--- src/rtl/mdu_seq_if.sv ---
// Request/response bundle between the EX stage (master) and the iterative MDU sequencer (slave).
// a/b/c are MSB-first words: the most significant bit is the sign bit.
interface mdu_seq_if #(
   parameter int WIDTH = 32,
   parameter int OP_W  = 3
);
   logic             start;
   logic             flush;
   logic [OP_W-1:0]  op;
   logic [WIDTH-1:0] a;
   logic [WIDTH-1:0] b;
   logic             busy;
   logic             done;
   logic [WIDTH-1:0] c;
   logic [3:0]       d;

   modport master (output start, flush, op, a, b, input busy, done, c, d);
   modport slave  (input start, flush, op, a, b, output busy, done, c, d);
endinterface

--- src/rtl/mdu_seq_ctrl.sv ---
// Iterative radix-2 multiply / restoring-divide sequencer: IDLE -> LOAD -> RUN -> FIX -> DONE.
// Op codes: 0 MULH, 1 MULHU, 2 MULW, 3 DIVW, 4 DIVWU. Optional: MDU_DIV_EXCEPT_EN (divide exception fast path).
module mdu_seq_ctrl #(
   parameter int WIDTH = 32,
   parameter int CNT_W = 6,
   parameter int OP_W  = 3
) (
   input  logic     clk,
   input  logic     rst_n,
   mdu_seq_if.slave bus
);
   localparam logic [OP_W-1:0] OP_MULH  = OP_W'(0);
   localparam logic [OP_W-1:0] OP_MULHU = OP_W'(1);
   localparam logic [OP_W-1:0] OP_MULW  = OP_W'(2);
   localparam logic [OP_W-1:0] OP_DIVW  = OP_W'(3);
   localparam logic [OP_W-1:0] OP_DIVWU = OP_W'(4);

   typedef enum logic [2:0] {S_IDLE, S_LOAD, S_RUN, S_FIX, S_DONE} state_t;

   state_t             state_q, state_d;
   logic [CNT_W-1:0]   cnt_q, cnt_d;
   logic [OP_W-1:0]    op_q, op_d;
   logic [WIDTH-1:0]   opa_q, opa_d;
   logic [WIDTH-1:0]   opb_q, opb_d;
   logic               neg_q, neg_d;
   logic [WIDTH-1:0]   hi_q, hi_d;
   logic [WIDTH-1:0]   lo_q, lo_d;
   logic [WIDTH-1:0]   c_q, c_d;
   logic [3:0]         dv_q, dv_d;

   logic               op_div, op_signed, op_known;
   logic [WIDTH:0]     mul_sum;
   logic [WIDTH:0]     div_shift;
   logic               div_ge;
   logic [2*WIDTH-1:0] prod;
   logic [WIDTH-1:0]   quot;
   logic [WIDTH-1:0]   res;
   logic               ov;

   function automatic logic [WIDTH-1:0] mag(input logic signed [WIDTH-1:0] v);
      return v[WIDTH-1] ? -v : v;
   endfunction

   function automatic logic [2*WIDTH-1:0] neg2(input logic [2*WIDTH-1:0] v);
      return -v;
   endfunction

   function automatic logic [2:0] sign_flags(input logic signed [WIDTH-1:0] v);
      return {v[WIDTH-1], !v[WIDTH-1] && (v != '0), v == '0};
   endfunction

   assign op_div    = (op_q == OP_DIVW) || (op_q == OP_DIVWU);
   assign op_signed = (op_q == OP_MULH) || (op_q == OP_MULW) || (op_q == OP_DIVW);
   assign op_known  = (op_q <= OP_DIVWU);

`ifdef MDU_DIV_EXCEPT_EN
   logic div_exc;
   assign div_exc = op_div && ((opb_q == '0) ||
                    ((op_q == OP_DIVW) && (opa_q == {1'b1, {(WIDTH-1){1'b0}}}) && (opb_q == '1)));
`endif

   assign bus.busy = (state_q == S_LOAD) || (state_q == S_RUN) || (state_q == S_FIX);
   assign bus.done = (state_q == S_DONE);
   assign bus.c    = c_q;
   assign bus.d    = dv_q;

   always_comb begin
      state_d = state_q;
      cnt_d   = cnt_q;
      op_d    = op_q;
      opa_d   = opa_q;
      opb_d   = opb_q;
      neg_d   = neg_q;
      hi_d    = hi_q;
      lo_d    = lo_q;
      c_d     = c_q;
      dv_d    = dv_q;
      res     = '0;
      ov      = 1'b0;

      // hi:lo is the product accumulator, or remainder:quotient for divides
      mul_sum   = {1'b0, hi_q} + {1'b0, opb_q & {WIDTH{lo_q[0]}}};
      div_shift = {hi_q, lo_q[WIDTH-1]};
      div_ge    = (div_shift >= {1'b0, opb_q});
      prod      = neg_q ? neg2({hi_q, lo_q}) : {hi_q, lo_q};
      quot      = neg_q ? -lo_q : lo_q;

      case (state_q)
         S_IDLE: begin
            if (bus.start) begin
               op_d    = bus.op;
               opa_d   = bus.a;
               opb_d   = bus.b;
               state_d = S_LOAD;
            end
         end
         S_LOAD: begin
            cnt_d = '0;
            if (!op_known) begin
               c_d     = '0;
               dv_d    = 4'b0001;
               state_d = S_DONE;
`ifdef MDU_DIV_EXCEPT_EN
            end else if (div_exc) begin
               c_d     = '0;
               dv_d    = 4'b1001;
               state_d = S_DONE;
`endif
            end else begin
               neg_d   = op_signed && (opa_q[WIDTH-1] ^ opb_q[WIDTH-1]);
               hi_d    = '0;
               // opb holds the divisor or the multiplicand; lo holds dividend or multiplier
               lo_d    = op_div ? (op_signed ? mag(opa_q) : opa_q) : (op_signed ? mag(opb_q) : opb_q);
               opb_d   = op_div ? (op_signed ? mag(opb_q) : opb_q) : (op_signed ? mag(opa_q) : opa_q);
               state_d = S_RUN;
            end
         end
         S_RUN: begin
            if (op_div) begin
               hi_d = div_ge ? (div_shift[WIDTH-1:0] - opb_q) : div_shift[WIDTH-1:0];
               lo_d = {lo_q[WIDTH-2:0], div_ge};
            end else begin
               hi_d = mul_sum[WIDTH:1];
               lo_d = {mul_sum[0], lo_q[WIDTH-1:1]};
            end
            cnt_d = cnt_q + 1'b1;
            if (cnt_q == CNT_W'(WIDTH-1)) state_d = S_FIX;
         end
         S_FIX: begin
            case (op_q)
               OP_MULH, OP_MULHU: res = prod[2*WIDTH-1:WIDTH];
               OP_MULW: begin
                  res = prod[WIDTH-1:0];
                  ov  = (prod[2*WIDTH-1:WIDTH] != {WIDTH{prod[WIDTH-1]}});
               end
               default: res = quot;
            endcase
            c_d     = res;
            dv_d    = {ov, sign_flags(res)};
            state_d = S_DONE;
         end
         S_DONE:  state_d = S_IDLE;
         default: state_d = S_IDLE;
      endcase

      // A pipeline kill abandons the op without touching the visible result
      if (bus.flush) begin
         state_d = S_IDLE;
         c_d     = c_q;
         dv_d    = dv_q;
      end
   end

   always_ff @(posedge clk or negedge rst_n) begin
      if (!rst_n) begin
         state_q <= S_IDLE;
         cnt_q   <= '0;
         c_q     <= '0;
         dv_q    <= '0;
      end else begin
         state_q <= state_d;
         cnt_q   <= cnt_d;
         c_q     <= c_d;
         dv_q    <= dv_d;
      end
   end

   always_ff @(posedge clk) begin
      op_q  <= op_d;
      opa_q <= opa_d;
      opb_q <= opb_d;
      neg_q <= neg_d;
      hi_q  <= hi_d;
      lo_q  <= lo_d;
   end
endmodule

--- src/flat_wrapper.sv ---
// flat-port wrapper written by rule: the top's interface ports become plain ports
module mdu_seq_ctrl_flat 
#(
   parameter int WIDTH = 32,
   parameter int CNT_W = 6,
   parameter int OP_W  = 3
)
  (clk, rst_n, bus_start, bus_flush, bus_op, bus_a, bus_b, bus_busy, bus_done, bus_c, bus_d);
  mdu_seq_if #(.WIDTH(WIDTH), .OP_W(OP_W)) bus_i ();
  input  logic clk;
  input  logic rst_n;
  input wire logic [$bits(bus_i.start)-1:0] bus_start;
  input wire logic [$bits(bus_i.flush)-1:0] bus_flush;
  input wire logic [$bits(bus_i.op)-1:0] bus_op;
  input wire logic [$bits(bus_i.a)-1:0] bus_a;
  input wire logic [$bits(bus_i.b)-1:0] bus_b;
  output wire logic [$bits(bus_i.busy)-1:0] bus_busy;
  output wire logic [$bits(bus_i.done)-1:0] bus_done;
  output wire logic [$bits(bus_i.c)-1:0] bus_c;
  output wire logic [$bits(bus_i.d)-1:0] bus_d;
  assign bus_i.start = bus_start;
  assign bus_i.flush = bus_flush;
  assign bus_i.op = bus_op;
  assign bus_i.a = bus_a;
  assign bus_i.b = bus_b;
  assign bus_busy = bus_i.busy;
  assign bus_done = bus_i.done;
  assign bus_c = bus_i.c;
  assign bus_d = bus_i.d;
  mdu_seq_ctrl #(.WIDTH(WIDTH), .CNT_W(CNT_W), .OP_W(OP_W)) u_core (.clk(clk), .rst_n(rst_n), .bus(bus_i));
endmodule
--- config.mk ---
export PLATFORM = asap7
export DESIGN_NAME = mdu_seq_ctrl_flat
export DESIGN_NICKNAME = d
export VERILOG_FILES = /design/src/rtl/mdu_seq_if.sv /design/src/rtl/mdu_seq_ctrl.sv /design/src/flat_wrapper.sv
export SDC_FILE = /design/constraint.sdc
export NUM_CORES = 1
export LEC_CHECK = 0
export ABC_AREA = 1
export BUFFER_PORTS_ARGS = -buffer_cell BUFx2_ASAP7_75t_R
export CAP_MARGIN = 20
export CORE_MARGIN = 1
export CORE_UTILIZATION = 55
export CORNER = TC
export DETAILED_ROUTE_END_ITERATION = 7
export GPL_ROUTABILITY_DRIVEN = 0
export PLACE_DENSITY = 0.75
export SETUP_SLACK_MARGIN = 20.0
export SYNTH_ARGS = -nofsm -noshare
export SYNTH_HDL_FRONTEND = slang
export SYNTH_SLANG_ARGS = --single-unit
export TNS_END_PERCENT = 100
--- constraint.sdc ---
# times in ps, capacitances in fF
create_clock -name clk -period 1050 [get_ports clk]
set_input_delay 210 -clock clk [delete_from_list [all_inputs] [get_ports clk]]
set_output_delay 210 -clock clk [all_outputs]
set_load 5 [all_outputs]
==> results.cfg, run 1 <==
[status]
status = complete, no violations

[sta]
setup_viol = 0
holdWs_ps = 57.8
slew_viol_final = 0
grt_setup_unrepaired = no
tns_ps = 0
finalCriticalPeriod_ps = 590
fmax_mhz = 1700
post-route-period-util = 0.562
hold_viol_final = 0
fin_ws_ps = 460
max-slew-margin-rel = 0.149
finClkSkew_ps = 19.1
worstMarginPinSlew_ps = 272

[synth]
netlist_instances = 2754
syn_area_um2 = 303
yosysUniqueCellTypes = 52
yosysSeqAreaShare = 0.182
ys_ff_latch = 176
syn_area_per_cell_um2 = 0.110
yosys_warnings = 1

[routing]
routedWlPerCell_um = 2.72
routed_via_density = 8.14
wirelength_um = 8070
drt_drc_violations_left = 0
initialDrtViolationCount = 426
ant_nets = 0
via_count = 24100
first_pass_iters = 4

[worst_hold_path]
hold_depth = 1
hold_path_class = reg2reg

[setup_path]
path_buf_inv = 4
cp.required_ps = 1116
crit_fanout = 57
r2r_cells = 10
worstSetupStartpointType = register
cp_top_family = buffers and inverters
worst-setup-path-type = reg2reg
cp_common_cell = NOR2x1
worstSetupEndpointType = register
path_cells = NAND2x1 > NOR2x1 > INVx2 > BUFx3 > NOR2x1 > NOR2x1 > BUFx6f > INVx2 > OA21x2 > AOI22x1
crit_path_top_delay_cell = INVx2
crit_cells = 10
max_stage_delay_ps = 109
cp_data_arrival_time_ps = 656

[floorplan]
die_height_um = 25.5
num_rows = 86
initial_utilization = 0.557
dieArea_um2 = 648
ios = 109
fp.coreArea_um2 = 544
chipWidth_um = 25.5

[cts]
cts_buffer_depth = 2
cts.sinks = 176
cts_resized = 0
clk_latency_ps = 92
path_clk_slew_ps = 15
postCtsSetupBuffers = 0
postCtsHoldBufs = 0
cts_made_buffers = 17
tritoncts = done
htree_levels = 4
clock-root-buffer = BUFx8

[cells_and_area]
nNetsFinal = 2854
drive_gt1_frac = 0.263
diodes = 0
area_delta_synth_final_pct = 3.68
fillers = 2939

[power]
internal-power_uw = 1100
p_per_area_mw_per_mm2 = 7250
power.switching_uw = 1180
power_frac_clock = 0.106
leakage_uw = 0.261
p_seq_frac = 0.193
switching_share = 0.517
irDropWorstVdd_v = 0.00223
comb_power_share = 0.700

[grt]
grt_usage = 0.148
grt_first_pass_wirelength_um = 11900
gr-total-overflow = 0
grt_max_degree = 66
grt_pass1_vias = 21000

[placement]
pre_cts_ws_ps = 509
portBuffers = 108
dp_hpwl_um = 6540

[run]
max-cap-violations = 0
sequential cells by signal, summed over array words and instances, names as in the netlist, 3 cells and up:
signal and count:
u_core.opa_q 32, u_core.opb_q 32, u_core.op_q 3, u_core.hi_q 32
u_core.lo_q 32, u_core.state_q 3, u_core.bus.c 31, u_core.cnt_q 6
u_core.bus.d 4
cells in the mapped netlist (all sizes together):
master | count | area share
DFFASRHQN | 44 | 0.055
NOR3 | 18 | 0.010
AO22 | 25 | 0.011
NAND3 | 24 | 0.013
OR4 | 4 | 0.0013
NOR2 | 291 | 0.085
OAI22 | 11 | 0.0053
XOR2 | 124 | 0.066
AOI22 | 37 | 0.018
XNOR2 | 51 | 0.027
NAND2 | 356 | 0.11
AO21 | 271 | 0.078
OA21 | 153 | 0.052
AOI21 | 192 | 0.074
TIEHI | 1 | 0.00014
OR3 | 58 | 0.017
AND2 | 186 | 0.054
DFFHQN | 132 | 0.13
MAJ | 2 | 0.00087
FA | 2 | 0.0013
OA211 | 7 | 0.0027
OR2 | 7 | 0.0021
INV | 335 | 0.049
AOI211 | 1 | 0.00058
OAI21 | 173 | 0.067
AND4 | 11 | 0.0037
AND3 | 55 | 0.016
AOI221 | 3 | 0.0020
AO221 | 10 | 0.0048
AO32 | 9 | 0.0035
BUF | 158 | 0.045
OA22 | 3 | 0.0014
layer usage:
metal | wire length, um | vias up | track usage
M7 | 0 | - | 0
M2 | 2850 | 13200 | 0.345
M3 | 3930 | 1777 | 0.301
M4 | 1100 | 148 | 0.0440
M5 | 191 | 6 | 0.0270
M6 | 6 | 0 | 0
M1 | - | 8990 | -
through the flow:
step                      instance area, um2   util  total power, uW  cells
after floorplan                          305      -             1850   2797
after global placement                   305  0.561             2000   2932
after detailed placement                 305  0.561             2010   2934
after CTS                                314  0.577             2250   2966
after global routing                     314  0.577             2340   2966
final                                    314  0.577             2280   2966
cells in the final DEF (no fill, tap or decap), types with 54 or more instances in the layout:
cell / instances
AND2x2: 184
AND3x1: 54
AO21x1: 269
AOI21x1: 192
BUFx2: 108
DFFHQNx1: 131
INVx1: 314
NAND2x1: 340
NOR2x1: 284
OA21x2: 153
OAI21x1: 173
OR3x1: 58
XOR2x2: 123
worst paths after layout:
kind / from / to / slack, ps
worst max-delay path: u_core.state_q[2] / u_core.lo_q[17] / 460
worst min-delay path: u_core.bus.c[10] / u_core.bus.c[10] / 58
worst max register to register: u_core.state_q[2] / u_core.lo_q[17] / 460
worst min register to register: u_core.bus.c[10] / u_core.bus.c[10] / 58
max in group asynchronous: rst_n / u_core.cnt_q[0] / 841
min in group asynchronous: rst_n / u_core.bus.c[29] / 152
power by group through the flow:
stage / Clock [uW] / Sequential, uW / Combinational [uW]
6_report: 242 / 440 / 1600
5_1_grt: 249 / 443 / 1650
4_1_cts: 242 / 435 / 1580
3_5_place_dp: 0 / 440 / 1570
3_3_place_gp: 0 / 439 / 1560
2_1_floorplan: 0 / 348 / 1500
final cells by class:
cell class,instances,area [um2],share of cell area
tap,172,5.02,0.0160
tie,44,1.92,0.00613
multi-input combinational,2084,219,0.697
inverter,335,15.0,0.0479
clock inverter,9,1.59,0.00506
timing repair buffer,123,9.36,0.0298
clock buffer,23,6.95,0.0221
sequential,176,55.2,0.176
cell families (layout without fill, tap and decap cells):
family | Yosys count | count (layout) | share of synthesized area
xor+xnor | 175 | 175 | 0.0928
buf+inv | 493 | 490 | 0.0947
flops | 176 | 176 | 0.182
simple gates | 1010 | 1010 | 0.308
fa+ha+maj | 4 | 4 | 0.00221
other cells | 1 | 44 | 0.000144
compound gates | 895 | 895 | 0.320
Power figures use the tool's default switching activity.
==> run 2: changes to the inputs <==
--- a/config.mk
+++ b/config.mk
@@ -5,7 +5,7 @@
 export SDC_FILE = /design/constraint.sdc
 export NUM_CORES = 1
 export LEC_CHECK = 0
-export ABC_AREA = 1
+export ABC_AREA = 0
 export BUFFER_PORTS_ARGS = -buffer_cell BUFx2_ASAP7_75t_R
 export CAP_MARGIN = 20
 export CORE_MARGIN = 1
==> constraint.sdc (replaced) <==
# times in ps, capacitances in fF
create_clock -name clk -period 560 [get_ports clk]
set_input_delay 112 -clock clk [delete_from_list [all_inputs] [get_ports clk]]
set_output_delay 112 -clock clk [all_outputs]
set_load 5 [all_outputs]
==> run 2 against run 1 <==
Via count shrank 4.1%. Count of clock-buffer cells in the layout is 4 lower. Register-to-register slack got worse by 430 ps.
==> results.cfg, run 2 <==
[setup_path]
max_stage_delay_ps = 76
crit_fanout = 13
worst-setup-path-type = reg2reg
cp.required_ps = 629
worstSetupEndpointType = register
worstSetupStartpointType = register
crit_path_top_delay_cell = DFFHQNx2
cp_data_arrival_time_ps = 601
reg2reg_slack_ps = 27
path_cells = BUFx6f > OR2x2 > FAx1 > INVx1 > OR4x1 > AND5x1 > AO21x1 > AO21x1 > OA211x2 > OAI21x1 > AO221x1 > AND5x1 > OA21x2 > OR3x1
path_buf_inv = 2
cp_top_family = compound AO/OA/AOI/OAI gates

[routing]
routed_via_density = 8.98
ant_nets = 0
first_pass_iters = 4
drt_drc_violations_left = 0
initialDrtViolationCount = 653
routedWlPerCell_um = 3.04
wirelength_um = 7830
via_count = 23200

[synth]
synth_top_flop_cell = DFFHQNx1
synth_comb_area_leader = compound AO/OA/AOI/OAI gates
yosys_warnings = 1
async_flop_share = 0.250
syn_area_um2 = 273
ys_top_cells_by_area = DFFHQNx1 (14%), XNOR2x2 (12%), AO21x1 (8.5%)
netlist_instances = 2305
ys_ff_latch = 176
synth_most_common_cell = AO21x1
synth.top_cell.area_share = 0.141
yosys.area.top_type = DFFHQNx1
syn_area_per_cell_um2 = 0.119
synth_simple_gate_area_frac = 0.276
synth_compound_area_frac = 0.282
yosys.area_share.xor_xnor = 0.143
synthAdderAreaFrac = 0.0183
yosysSeqAreaShare = 0.202
yosysUniqueCellTypes = 49
synth_common_cells = AO21x1 (266), AND2x2 (207), XNOR2x2 (196), BUFx2 (177), INVx1 (160)

[floorplan]
dieArea_um2 = 590
initial_utilization = 0.555
die_height_um = 24.3
fp.coreArea_um2 = 493
chipWidth_um = 24.3
ios = 109
num_rows = 82

[sta]
post-route-period-util = 0.951
max-slew-margin-rel = 0.217
fmax_mhz = 1880
setup_viol = 0
slew_viol_final = 0
tns_ps = 0
worstMarginPinSlew_ps = 251
finClkSkew_ps = 17.6
hold_viol_final = 0
finalCriticalPeriod_ps = 533
grt_setup_unrepaired = no

[power]
irDropWorstVdd_v = 0.00453
leakage_uw = 0.251
p_per_area_mw_per_mm2 = 14100

[placement]
dpl-instance-area_um2 = 284
portBuffers = 108
dp_hpwl_um = 6210

[cells_and_area]
ff_latch_area_um2 = 55.2
final_common_cell = AO21x1
drive_gt1_frac = 0.414
fillers = 2599
final_cell_area_um2 = 294
fin_util = 0.596
area_delta_synth_final_pct = 7.45
final_cell_mix = AO21x1 (266), AND2x2 (207), XNOR2x2 (196), INVx1 (159), DFFHQNx1 (130)
multiInputGateArea_um2 = 196
diodes = 0
nNetsFinal = 2475

[cts]
cts.sinks = 176
tritoncts = done
htree_levels = 4
clock-root-buffer = BUFx8
cts_buffer_depth = 2
cts_made_buffers = 17
path_clk_slew_ps = 17
clk_latency_ps = 91

[worst_hold_path]
hold_path_class = in2reg

[run]
max-cap-violations = 0

[grt]
grt_pass1_vias = 19900
grt_first_pass_wirelength_um = 11500
gr-total-overflow = 0
grt_usage = 0.157
grt_max_degree = 72

[status]
status = complete, no violations
run 2: changes by cell type after synthesis, moves of 37 or more:
cell	before	now
OAI21x1	173	38
AND5x1	0	41
XOR2x2	123	45
AOI21x1	192	34
NAND2x1	340	111
AND4x1	11	83
OR2x2	6	48
OA211x2	7	72
OA21x2	153	96
INVx1	319	160
XNOR2x2	49	196
AND3x1	54	91
NOR2x1	284	120
BUFx2	98	177
run 2: path summary, 6_finish.rpt:
path	to	cells after the start	startpoint
max in group asynchronous	u_core.bus.c[0]	1	rst_n
worst min-delay path	u_core.state_q[0]	2	bus_flush
min in group asynchronous	u_core.cnt_q[5]	1	rst_n
worst min register to register	u_core.bus.c[4]	1	u_core.bus.c[4]
worst max-delay path	u_core.hi_q[31]	14	u_core.lo_q[0]
worst max register to register	u_core.hi_q[31]	14	u_core.lo_q[0]
run 2: report_power, final:
| group | internal (uW) | switching [uW] |
|---|---|---|
| registers | 560 | 217 |
| logic | 1470 | 1450 |
| clock network | 244 | 201 |
| total | 2280 | 1870 |
run 2: per-stage QoR:
stage	power [uW]	hold WS, ps	instances	setup slack (ps)
4_1_cts	4100	34.0	2576	31.4
3_3_place_gp	3630	57.0	2544	35.1
6_report	4150	34.1	2579	27.3
5_1_grt	4250	30.8	2579	20.5
2_1_floorplan	3260	55.0	2348	2.14
3_5_place_dp	3660	57.2	2544	28.6
run 2: area by class of cell:
type,instances,area share
timing repair buffer,229,0.0645
tap,164,0.0163
clock inverter,13,0.0121
multi-input combinational,1774,0.669
sequential,176,0.188
tie,44,0.00655
inverter,160,0.0239
clock buffer,19,0.0198
run 2: layer usage:
layer  vias up  share of wire  track usage  routed length, um
M7           -        0.00089      0.00133                  7
M6           2        0.00051            0                  4
M5          12          0.038       0.0459                301
M4         234           0.15       0.0528               1160
M3        2093           0.48        0.314               3740
M2       12500           0.33        0.356               2620
M1        8302              -            -                  -
run 2: worst reg2reg max path, delay by kind of cell (launching register included):
kind | cells | stage delay [ps]
and+or+nand+nor | 5 | 156
DFF | 1 | 76
adders and majority gates | 1 | 34
buffers and inverters | 2 | 63
AOI/OAI and AO/OA | 6 | 193
run 2: kinds of logic (layout without fill, tap and decap cells):
kind of cell	after synthesis	count (layout)
DFF	176	176
xor gates and xnor gates	243	243
adders and majority gates	37	37
buffers and inverters	354	421
AOI/OAI and AO/OA	688	688
other	1	44
and+or+nand+nor	806	806
run 2: repair_timing:
item	CTS	global route
hold buffers	0	0
setup buffers	0	3
endpoints found under the setup margin	0	4
gates resized for setup	0	0
==> run 3: changes to the inputs <==
--- a/config.mk
+++ b/config.mk
@@ -11,6 +11,7 @@
 export CORE_MARGIN = 1
 export CORE_UTILIZATION = 55
 export CORNER = TC
+export CTS_BUF_LIST = BUFx2_ASAP7_75t_R BUFx4_ASAP7_75t_R BUFx8_ASAP7_75t_R
 export DETAILED_ROUTE_END_ITERATION = 7
 export GPL_ROUTABILITY_DRIVEN = 0
 export PLACE_DENSITY = 0.75
==> run 3 against run 2 <==
Die area did not move. Non-clock buffer count unchanged. Final area decreased by 0.91%. Highest routed layer unchanged. Global-route usage about the same. Largest cell class unchanged. Routed wire length is essentially flat. Clock skew down 7.4 ps. Setup slack worse by 1.6 ps. Largest power group unchanged.
==> results.cfg, run 3 (synthesis results as in run 2) <==
[status]
status = complete, no violations

[setup_path]
worstSetupStartpointType = register
cp.required_ps = 622
cp_data_arrival_time_ps = 596
worst-setup-path-type = reg2reg
worstSetupEndpointType = register
crit_fanout = 13

[run]
max-cap-violations = 0

[grt]
grt_max_degree = 72
grt_pass1_vias = 19900
grt_first_pass_wirelength_um = 11400
gr-total-overflow = 0
grt_usage = 0.157

[floorplan]
num_rows = 82
dieArea_um2 = 590
die_height_um = 24.3
fp.coreArea_um2 = 493
ios = 109
initial_utilization = 0.555
chipWidth_um = 24.3

[cts]
postCtsHoldBufs = 0
cts_buffer_depth = 2
clk_latency_ps = 76
path_clk_slew_ps = 22
cts_made_buffers = 17
htree_levels = 4
tritoncts = done
clock-root-buffer = BUFx8
cts.sinks = 176
postCtsSetupBuffers = 0
cts_resized = 0

[worst_hold_path]
hold_path_class = in2reg

[routing]
routedWlPerCell_um = 3.04
drt_drc_violations_left = 0
ant_nets = 0
routed_via_density = 9.02
wirelength_um = 7830
via_count = 23300
initialDrtViolationCount = 672
first_pass_iters = 5

[power]
total_power_uw = 4010
leakage_uw = 0.246
irDropWorstVdd_v = 0.00417
p_per_area_mw_per_mm2 = 13800

[sta]
post-route-period-util = 0.954
setup_viol = 0
holdWs_ps = 47.2
grt_setup_unrepaired = no
max-slew-margin-rel = 0.178
hold_viol_final = 0
finalCriticalPeriod_ps = 534
slew_viol_final = 0
tns_ps = 0
fmax_mhz = 1870
worstMarginPinSlew_ps = 263
finClkSkew_ps = 10.2

[cells_and_area]
fillers = 2614
final_cell_mix = AO21x1 (266), AND2x2 (207), XNOR2x2 (196), INVx1 (159), DFFHQNx1 (130)
area_delta_synth_final_pct = 6.47
diodes = 0
final_common_cell = AO21x1
nNetsFinal = 2475
drive_gt1_frac = 0.414
final_cells = 2579

[placement]
placed_cells = 2544
dp_hpwl_um = 6210
portBuffers = 108
## run 3: cell types whose count changed in the layout (fill, tap and decap cells not counted)
cell     delta
INVx4       +1
BUFx16f    -16
BUFx24      -1
BUFx8      +16
## run 3: area by class of cell
type | instances | area (um2) | share of cell area
Clock buffer | 18 | 3.05 | 0.0105
Timing Repair Buffer | 229 | 18.9 | 0.0650
Clock inverter | 14 | 3.63 | 0.0125
Tie cell | 44 | 1.92 | 0.00662
Tap cell | 164 | 4.78 | 0.0164
Sequential cell | 176 | 55.2 | 0.190
Multi-Input combinational cell | 1774 | 196 | 0.675
Inverter | 160 | 7.01 | 0.0241
## run 3: per-layer routing
layer	wire length (um)	GRT usage
M5	283	0.0424
M2	2610	0.356
M4	1170	0.0553
M7	7	0.00133
M3	3740	0.313
M6	16	0
## run 3: final timing paths
| kind | start | end | slack (ps) | cells past startpoint |
|---|---|---|---|---|
| min in group asynchronous | rst_n | u_core.cnt_q[5] | 60 | 1 |
| hold / removal | bus_flush | u_core.state_q[0] | 47 | 2 |
| max in group asynchronous | rst_n | u_core.bus.c[28] | 436 | 1 |
| setup reg to reg | u_core.lo_q[0] | u_core.hi_q[31] | 26 | 14 |
| setup / recovery | u_core.lo_q[0] | u_core.hi_q[31] | 26 | 14 |
| hold reg to reg | u_core.bus.c[28] | u_core.bus.c[28] | 56 | 1 |
## run 3: worst max-delay path, stage by stage (launching register included)
cell      delay, ps
DFFHQNx2         78
BUFx6f           32
OR2x2            29
FAx1             35
INVx1            30
OR4x1            41
AND5x1           27
AO21x1           31
AO21x1           36
OA211x2          43
OAI21x1          22
AO221x1          36
AND5x1           41
OA21x2           22
OR3x1            16
## run 3: report_power, final
| group | leakage [uW] | internal (uW) | total (uW) | switching, uW |
|---|---|---|---|---|
| registers | 0.0368 | 557 | 774 | 217 |
| logic | 0.203 | 1470 | 2930 | 1450 |
| clock network | 0.00672 | 127 | 308 | 181 |
## run 3: metrics by stage
stage	instance area (um2)	setup slack [ps]	util
6_report	291	25.7	0.591
2_1_floorplan	276	2.14	-
3_5_place_dp	284	28.6	0.576
5_1_grt	291	21.2	0.591
4_1_cts	291	29.4	0.590
3_3_place_gp	284	35.1	0.576
